$ cat src/rtl/weight_pkg.sv
// rtl/weight_pkg.sv - shared constants, state encodings and config decode for the weight read path
package weight_pkg;

  localparam int NUM_BANKS = 8;

  localparam logic [10:0] WORDS_L1_M1  = 11'd63;
  localparam logic [10:0] WORDS_DEF_M1 = 11'd2047;
  localparam logic [11:0] PONG_BASE    = 12'd2048;

  localparam logic [3:0] ST_IDLE   = 4'b0001;
  localparam logic [3:0] ST_CONFIG = 4'b0010;
  localparam logic [3:0] ST_READ   = 4'b0100;
  localparam logic [3:0] ST_DRAIN  = 4'b1000;

  typedef struct packed {
    logic [10:0] words_m1;
    logic [11:0] base;
    logic [7:0]  passes;
  } rd_cfg_t;

  // A repeat count of zero still replays the set once.
  function automatic rd_cfg_t decode_cfg(input logic [2:0] layer,
                                         input logic       half,
                                         input logic [7:0] repeat_num);
    rd_cfg_t cfg;
    cfg.words_m1 = (layer == 3'd1) ? WORDS_L1_M1 : WORDS_DEF_M1;
    cfg.base     = half ? PONG_BASE : 12'd0;
    cfg.passes   = (repeat_num == 8'd0) ? 8'd1 : repeat_num;
    return cfg;
  endfunction

endpackage

$ cat src/rtl/weight_read_ctrl_if.sv
// rtl/weight_read_ctrl_if.sv - weight beat stream from the read controller to the PE array
interface weight_read_ctrl_if #(
  parameter int DATA_WIDTH = 64
) ();
  import weight_pkg::*;

  logic                            tvalid;
  logic                            tready;
  logic [NUM_BANKS*DATA_WIDTH-1:0] tdata;
  logic                            tlast;

  modport master (output tvalid, output tdata, output tlast, input tready);
  modport slave  (input tvalid, input tdata, input tlast, output tready);

endinterface

$ cat src/rtl/weight_rd_fifo.sv
// rtl/weight_rd_fifo.sv - small synchronous FIFO buffering BRAM read data ahead of the stream output
module weight_rd_fifo #(
  parameter int WIDTH = 513,
  parameter int DEPTH = 4
) (
  input  logic                         clk,
  input  logic                         rst,
  input  logic                         push_i,
  input  logic [WIDTH-1:0]             wdata_i,
  input  logic                         pop_i,
  output logic [WIDTH-1:0]             rdata_o,
  output logic [$clog2(DEPTH+1)-1:0]   count_o,
  output logic                         empty_o,
  output logic                         full_o
);
  localparam int PW = (DEPTH > 1) ? $clog2(DEPTH) : 1;
  localparam int CW = $clog2(DEPTH+1);
  localparam logic [PW-1:0] LAST_IDX = PW'(DEPTH-1);
  localparam logic [CW-1:0] DEPTH_C  = CW'(DEPTH);

  logic [WIDTH-1:0] mem_q [DEPTH];
  logic [PW-1:0]    wr_ptr_q, rd_ptr_q;
  logic [CW-1:0]    count_q;
  logic             do_push, do_pop;

  assign empty_o = (count_q == '0);
  assign full_o  = (count_q == DEPTH_C);
  assign count_o = count_q;
  assign do_push = push_i && !full_o;
  assign do_pop  = pop_i && !empty_o;
  // Head reads as zero when empty so the stream data is clean out of reset.
  assign rdata_o = empty_o ? '0 : mem_q[rd_ptr_q];

  always_ff @(posedge clk) begin
    if (rst) begin
      wr_ptr_q <= '0;
      rd_ptr_q <= '0;
      count_q  <= '0;
    end else begin
      if (do_push) wr_ptr_q <= (wr_ptr_q == LAST_IDX) ? '0 : wr_ptr_q + PW'(1);
      if (do_pop)  rd_ptr_q <= (rd_ptr_q == LAST_IDX) ? '0 : rd_ptr_q + PW'(1);
      count_q <= count_q + CW'(do_push) - CW'(do_pop);
    end
  end

  always_ff @(posedge clk) begin
    if (do_push) mem_q[wr_ptr_q] <= wdata_i;
  end

endmodule

$ cat src/rtl/weight_read_ctrl.sv
// rtl/weight_read_ctrl.sv - replays one weight set from the 8 BRAM banks onto the PE-array stream
module weight_read_ctrl
  import weight_pkg::*;
#(
  parameter int DATA_WIDTH = 64,
  parameter int RD_LAT     = 1,
  parameter int FIFO_DEPTH = 4
) (
  input  logic                            clk,
  input  logic                            rst,
  input  logic                            start_i,
  input  logic [2:0]                      layer_i,
  input  logic                            half_i,
  input  logic [7:0]                      repeat_num_i,
  output logic                            busy_o,
  output logic                            done_o,
  output logic                            half_release_o,
  output logic                            bram_en_o,
  output logic [11:0]                     bram_addr_o,
  input  logic [NUM_BANKS*DATA_WIDTH-1:0] bram_rdata_i,
  weight_read_ctrl_if.master              m_axis
);
  localparam int DW = NUM_BANKS*DATA_WIDTH;
  localparam int CW = $clog2(FIFO_DEPTH+1);
  localparam logic [CW:0] DEPTH_C = (CW+1)'(FIFO_DEPTH);

  logic [3:0]        state_q, state_d;
  rd_cfg_t           cfg_q, cfg_d;
  logic [10:0]       addr_cnt_q, addr_cnt_d;
  logic [7:0]        pass_cnt_q, pass_cnt_d;
  logic [RD_LAT-1:0] vld_q, last_q;
  logic              done_q;

  logic [CW-1:0]     fifo_count;
  logic              fifo_empty, fifo_full;
  logic [DW:0]       fifo_rdata;
  logic [CW:0]       inflight, credit_used;
  logic              issue, last_issue, final_issue, pop, final_accept;

  always_comb begin
    inflight = '0;
    for (int i = 0; i < RD_LAT; i++) inflight = inflight + {{CW{1'b0}}, vld_q[i]};
  end

  // Credit covers both buffered beats and reads still inside the BRAM pipeline.
  assign credit_used  = {1'b0, fifo_count} + inflight;
  assign issue        = (state_q == ST_READ) && !fifo_full && (credit_used < DEPTH_C);
  assign last_issue   = (addr_cnt_q == cfg_q.words_m1);
  assign final_issue  = issue && last_issue && (pass_cnt_q == cfg_q.passes - 8'd1);
  assign pop          = m_axis.tvalid && m_axis.tready;
  assign final_accept = (state_q == ST_DRAIN) && pop && m_axis.tlast &&
                        (fifo_count == CW'(1)) && (inflight == '0);

  always_comb begin
    state_d    = state_q;
    cfg_d      = cfg_q;
    addr_cnt_d = addr_cnt_q;
    pass_cnt_d = pass_cnt_q;
    case (state_q)
      ST_IDLE:   if (start_i) state_d = ST_CONFIG;
      ST_CONFIG: begin
        cfg_d      = decode_cfg(layer_i, half_i, repeat_num_i);
        addr_cnt_d = '0;
        pass_cnt_d = '0;
        state_d    = ST_READ;
      end
      ST_READ:   if (final_issue) state_d = ST_DRAIN;
      ST_DRAIN:  if (final_accept) state_d = ST_IDLE;
      default:   state_d = ST_IDLE;
    endcase
    if (issue) begin
      if (last_issue) begin
        addr_cnt_d = '0;
        pass_cnt_d = pass_cnt_q + 8'd1;
      end else begin
        addr_cnt_d = addr_cnt_q + 11'd1;
      end
    end
  end

  always_ff @(posedge clk) begin
    if (rst) begin
      state_q    <= ST_IDLE;
      cfg_q      <= '0;
      addr_cnt_q <= '0;
      pass_cnt_q <= '0;
      vld_q      <= '0;
      last_q     <= '0;
      done_q     <= 1'b0;
    end else begin
      state_q    <= state_d;
      cfg_q      <= cfg_d;
      addr_cnt_q <= addr_cnt_d;
      pass_cnt_q <= pass_cnt_d;
      vld_q[0]   <= issue;
      last_q[0]  <= last_issue;
      for (int i = 1; i < RD_LAT; i++) begin
        vld_q[i]  <= vld_q[i-1];
        last_q[i] <= last_q[i-1];
      end
      done_q     <= final_accept;
    end
  end

  weight_rd_fifo #(
    .WIDTH (DW+1),
    .DEPTH (FIFO_DEPTH)
  ) u_fifo (
    .clk     (clk),
    .rst     (rst),
    .push_i  (vld_q[RD_LAT-1]),
    .wdata_i ({last_q[RD_LAT-1], bram_rdata_i}),
    .pop_i   (pop),
    .rdata_o (fifo_rdata),
    .count_o (fifo_count),
    .empty_o (fifo_empty),
    .full_o  (fifo_full)
  );

  assign m_axis.tvalid  = !fifo_empty;
  assign m_axis.tdata   = fifo_rdata[DW-1:0];
  assign m_axis.tlast   = fifo_rdata[DW];

  assign busy_o         = (state_q != ST_IDLE);
  assign done_o         = done_q;
  assign half_release_o = done_q;
  assign bram_en_o      = issue;
  assign bram_addr_o    = issue ? (cfg_q.base + {1'b0, addr_cnt_q}) : 12'd0;

endmodule

$ cat src/flat_wrapper.sv
// flat-port wrapper written by rule: the top's interface ports become plain ports
module weight_read_ctrl_flat import weight_pkg::*;
#(
  parameter int DATA_WIDTH = 64,
  parameter int RD_LAT     = 1,
  parameter int FIFO_DEPTH = 4
)
  (clk, rst, start_i, layer_i, half_i, repeat_num_i, busy_o, done_o, half_release_o, bram_en_o, bram_addr_o, bram_rdata_i, m_axis_tvalid, m_axis_tdata, m_axis_tlast, m_axis_tready);
  weight_read_ctrl_if #(.DATA_WIDTH(DATA_WIDTH)) m_axis_i ();
  input  logic clk;
  input  logic rst;
  input  logic start_i;
  input  logic [2:0] layer_i;
  input  logic half_i;
  input  logic [7:0] repeat_num_i;
  output logic busy_o;
  output logic done_o;
  output logic half_release_o;
  output logic bram_en_o;
  output logic [11:0] bram_addr_o;
  input  logic [NUM_BANKS*DATA_WIDTH-1:0] bram_rdata_i;
  output wire logic [$bits(m_axis_i.tvalid)-1:0] m_axis_tvalid;
  output wire logic [$bits(m_axis_i.tdata)-1:0] m_axis_tdata;
  output wire logic [$bits(m_axis_i.tlast)-1:0] m_axis_tlast;
  input wire logic [$bits(m_axis_i.tready)-1:0] m_axis_tready;
  assign m_axis_tvalid = m_axis_i.tvalid;
  assign m_axis_tdata = m_axis_i.tdata;
  assign m_axis_tlast = m_axis_i.tlast;
  assign m_axis_i.tready = m_axis_tready;
  weight_read_ctrl #(.DATA_WIDTH(DATA_WIDTH), .RD_LAT(RD_LAT), .FIFO_DEPTH(FIFO_DEPTH)) u_core (.clk(clk), .rst(rst), .start_i(start_i), .layer_i(layer_i), .half_i(half_i), .repeat_num_i(repeat_num_i), .busy_o(busy_o), .done_o(done_o), .half_release_o(half_release_o), .bram_en_o(bram_en_o), .bram_addr_o(bram_addr_o), .bram_rdata_i(bram_rdata_i), .m_axis(m_axis_i));
endmodule
$ cat config.mk
export PLATFORM = asap7
export DESIGN_NAME = weight_read_ctrl_flat
export DESIGN_NICKNAME = d
export VERILOG_FILES = /design/src/rtl/weight_pkg.sv /design/src/rtl/weight_read_ctrl_if.sv /design/src/rtl/weight_rd_fifo.sv /design/src/rtl/weight_read_ctrl.sv /design/src/flat_wrapper.sv
export SDC_FILE = /design/constraint.sdc
export NUM_CORES = 2
export LEC_CHECK = 0
export BUFFER_PORTS_ARGS = -buffer_cell BUFx2_ASAP7_75t_R
export CELL_PAD_IN_SITES_DETAIL_PLACEMENT = 0
export CELL_PAD_IN_SITES_GLOBAL_PLACEMENT = 2
export CORE_MARGIN = 1.2
export CORE_UTILIZATION = 42
export CORNER = BC
export DETAILED_ROUTE_END_ITERATION = 7
export GPL_TIMING_DRIVEN = 0
export HOLD_SLACK_MARGIN = 10.0
export PLACE_DENSITY_LB_ADDON = 0.15
export SYNTH_ARGS = -nofsm -noshare
export SYNTH_HDL_FRONTEND = slang
export SYNTH_SLANG_ARGS = --single-unit
$ cat constraint.sdc
# times in ps, capacitances in fF
create_clock -name clk -period 390 [get_ports clk]
set_input_delay 0 -clock clk [delete_from_list [all_inputs] [get_ports clk]]
set_output_delay 0 -clock clk [all_outputs]
set_load 5 [all_outputs]
==> run summary <==
CTS max path bufs: 4
Clock transition at path regs: 14 ps
Seq/Total Area, Yosys: 0.441
register area: 612 µm²
Mapped Cells: 10900
multi-input logic area: 650 µm²
slack of the critical path: 15.8 ps
Rows: 212
Nets: 18300
share of cells above drive strength 1: 0.609
r2r setup slk: 82 ps
worst hold path endpoint: u_core.u_fifo.mem_q[3][272]
final setup vio count: 0
post-synth top area share: 0.441
Mapped Area: 0.00139 mm²
chip width: 59.9 µm
Peak Freq: 2670 MHz
post-synthesis compound-gate area fraction: 0.262
DRC violations left: 0
critical-path cell list: BUFx2 -> INVx4 -> BUFx2 -> BUFx2 -> OA211x2 -> OA21x2 -> BUFx2
share of synthesized flip-flops with an asynchronous set or reset: 0
diode count: 0
worst clock skew: 12.9 ps
via count: 129000
first-pass GRT wire length: 63500 µm
Worst path max stage delay: 36 ps
synth warn: 1
Hold Violations, Final: 160
Power Total: 28.7 mW
largest family of logic cells by synthesized area: compound AO/OA/AOI/OAI gates
kind of start point of the critical path: register
post-synthesis net count: 11400
Simple-Gate Fraction of Synth Area: 0.203
data required time of the worst path: 390 ps
Yosys reg bits: 2098
Initial Utilization: 0.422
slew margin rel.: 0.675
CP Capture Type: primary output
CTS sink cnt: 2098
CTS tree: built
Worst Path Buf+Inv: 5
Placement Setup Slack: 84.4 ps
leakage power: 1430 nW
Hold Path Depth: 4
drt first pass iters: 5
PwrDens: 14600 mW/mm²
die area: 0.00359 mm²
via/cell ratio: 6.98
RSZ-0062 raised after global routing: yes
CP arrival: 374 ps
GP Congestion: 0.590
worst vdd ir: 6900 µV
Worst Hold Margin: -56.9 ps
CP Max Fanout: 10
Primary FF master, synth: DFFHQNx1
hold path start: bram_rdata_i[272]
Routed Wire Length: 47700 µm
H-tree depth: 3
adder-cell share of the synthesized area: 0.000147
failing checks: negative hold slack
I/O pins: 1058
top post-synthesis cells by area: DFFHQNx1 44%, AO21x1 10%, OA211x2 8.7%
top-count cell post-synth: DFFHQNx1
Fillers: 17000
Final Cycle Share: 0.959
clock latency on the worst-skew pair: 105 ps
Area Growth Syn to Fin: 41.4%
hold crit path type: primary input to register
Reg2Reg Depth: 10
Post-synth top cells: 2098 x DFFHQNx1, 1631 x AO21x1, 1054 x INVx1
Slew @ Worst Pin: 104 ps
Largest delay share family, worst path: buffers and inverters
GRT Residual Overflow: 0
post-synthesis xor/xnor area fraction: 0.00220
cell taking the most area after synthesis: DFFHQNx1
most used cell, CP: BUFx2
number of global-route vias before repair: 103000
max_cap viols: 0
Setup Crit Path Kind: register to primary output
Syn Area/Cell: 0.127 µm²
RR Endpoint: u_core.u_fifo.mem_q[2][243]
Die Y: 59.9 µm
Yosys cell types: 38
Final HPWL DP: 30700 µm
core area: 0.00329 mm²
Root Driver: BUFx16f
post-route minimum period: 374 ps
status: complete, but fails checks
total clock buffers created by CTS: 118
largest net degree at the start of global routing: 25
worst r2r src: u_core.u_fifo.count_o[1]
WL/cell: 2.59 µm
Slew Limit Fails: 0
Crit-path slowest cell: DFFHQNx1
DR iter-0 viols: 2348
overall routing resource usage: 0.143
antenna-violating nets left: 0
Port Buffers: 1056
## how the worst max path moves through the flow
stage / start / endpoint / slack [ps] / cells past startpoint
2_1_floorplan: u_core.u_fifo.count_o[1] / u_core.u_fifo.count_o[2] / 158 / 9
3_3_place_gp: register / m_axis_tdata[498] / 85 / 7
3_5_place_dp: register / m_axis_tdata[432] / 84 / 7
4_1_cts: register / m_axis_tdata[494] / -6 / 8
5_1_grt: register / m_axis_tdata[245] / -2 / 7
6_report: register / m_axis_tdata[245] / 16 / 7
## metal layers
metal	share of wire	track usage	wire, µm
M2	0.37	0.321	17700
M3	0.49	0.283	23200
M4	0.11	0.0519	5180
M5	0.034	0.0408	1650
M6	0.00031	0.0000680	15
M7	0.00084	0.00134	40
## metrics by stage
step | setup TNS, ps | util | instance area (µm²) | std cells
2_1_floorplan | 0 | - | 1390 | 10900
3_3_place_gp | 0 | 0.451 | 1480 | 12600
3_5_place_dp | 0 | 0.451 | 1480 | 12600
4_1_cts | -256 | 0.529 | 1740 | 15400
5_1_grt | -10.2 | 0.597 | 1960 | 18500
6_report | 0 | 0.597 | 1960 | 18500
## timing repair
item | CTS | global route
gates resized for setup | 7 | 16
endpoints found under the setup margin | 486 | 293
setup buffers | 0 | 0
hold endpoints to repair | 2094 | 1438
hold buffers | 2565 | 3080
## flip-flops by register name, indices dropped and copies added, names as in the netlist, named ones only
register and cells:
u_core.pass_cnt_q 8, u_core.addr_cnt_q 11, u_core.state_q 4, u_core.done_o 1, u_core.u_fifo.mem_q 2052, u_core.vld_q 1
u_core.u_fifo.count_o 3, u_core.last_q 1, u_core.u_fifo.wr_ptr_q 2, u_core.cfg_q 11, u_core.u_fifo.rd_ptr_q 2
## placed cells by master (no fill, tap or decap), drive strengths merged, types with 4 or more instances in the layout
cell,count
AND2,1040
AND3,18
AND4,9
AND5,6
AO21,2056
AOI21,8
BUF,7761
DFFHQN,2098
INV,1082
NAND2,1045
NOR2,1053
OA21,529
OA211,1040
OAI21,11
OR2,4
OR3,22
OR4,9
XNOR2,13
XOR2,6
## kinds of logic after synthesis
logic type / count (synthesis)
and+or+nand+nor: 3209
AOI/OAI and AO/OA: 3650
DFF: 2098
adders and majority gates: 1
xor gates and xnor gates: 19
buffers and inverters: 1932
## cell type report
| class | instances | share of cell area |
|---|---|---|
| Timing Repair Buffer | 6701 | 0.249 |
| Clock inverter | 28 | 0.00150 |
| Buffer | 876 | 0.0415 |
| Clock buffer | 184 | 0.0326 |
| Multi-Input combinational cell | 6879 | 0.331 |
| Sequential cell | 2098 | 0.312 |
| Inverter | 1056 | 0.0236 |
| Tap cell | 638 | 0.00948 |
## power by group
part | total [mW] | switching, mW | internal (mW)
registers | 10.1 | 0.616 | 9.44
logic | 10.6 | 5.43 | 5.15
clock network | 8.04 | 3.09 | 4.95
## worst min-delay path, stage by stage
cell and delay [ps]:
BUFx2 11, BUFx2 12, BUFx2 16, AO21x1 16
No activity file was read; power rests on OpenSTA's default activity.
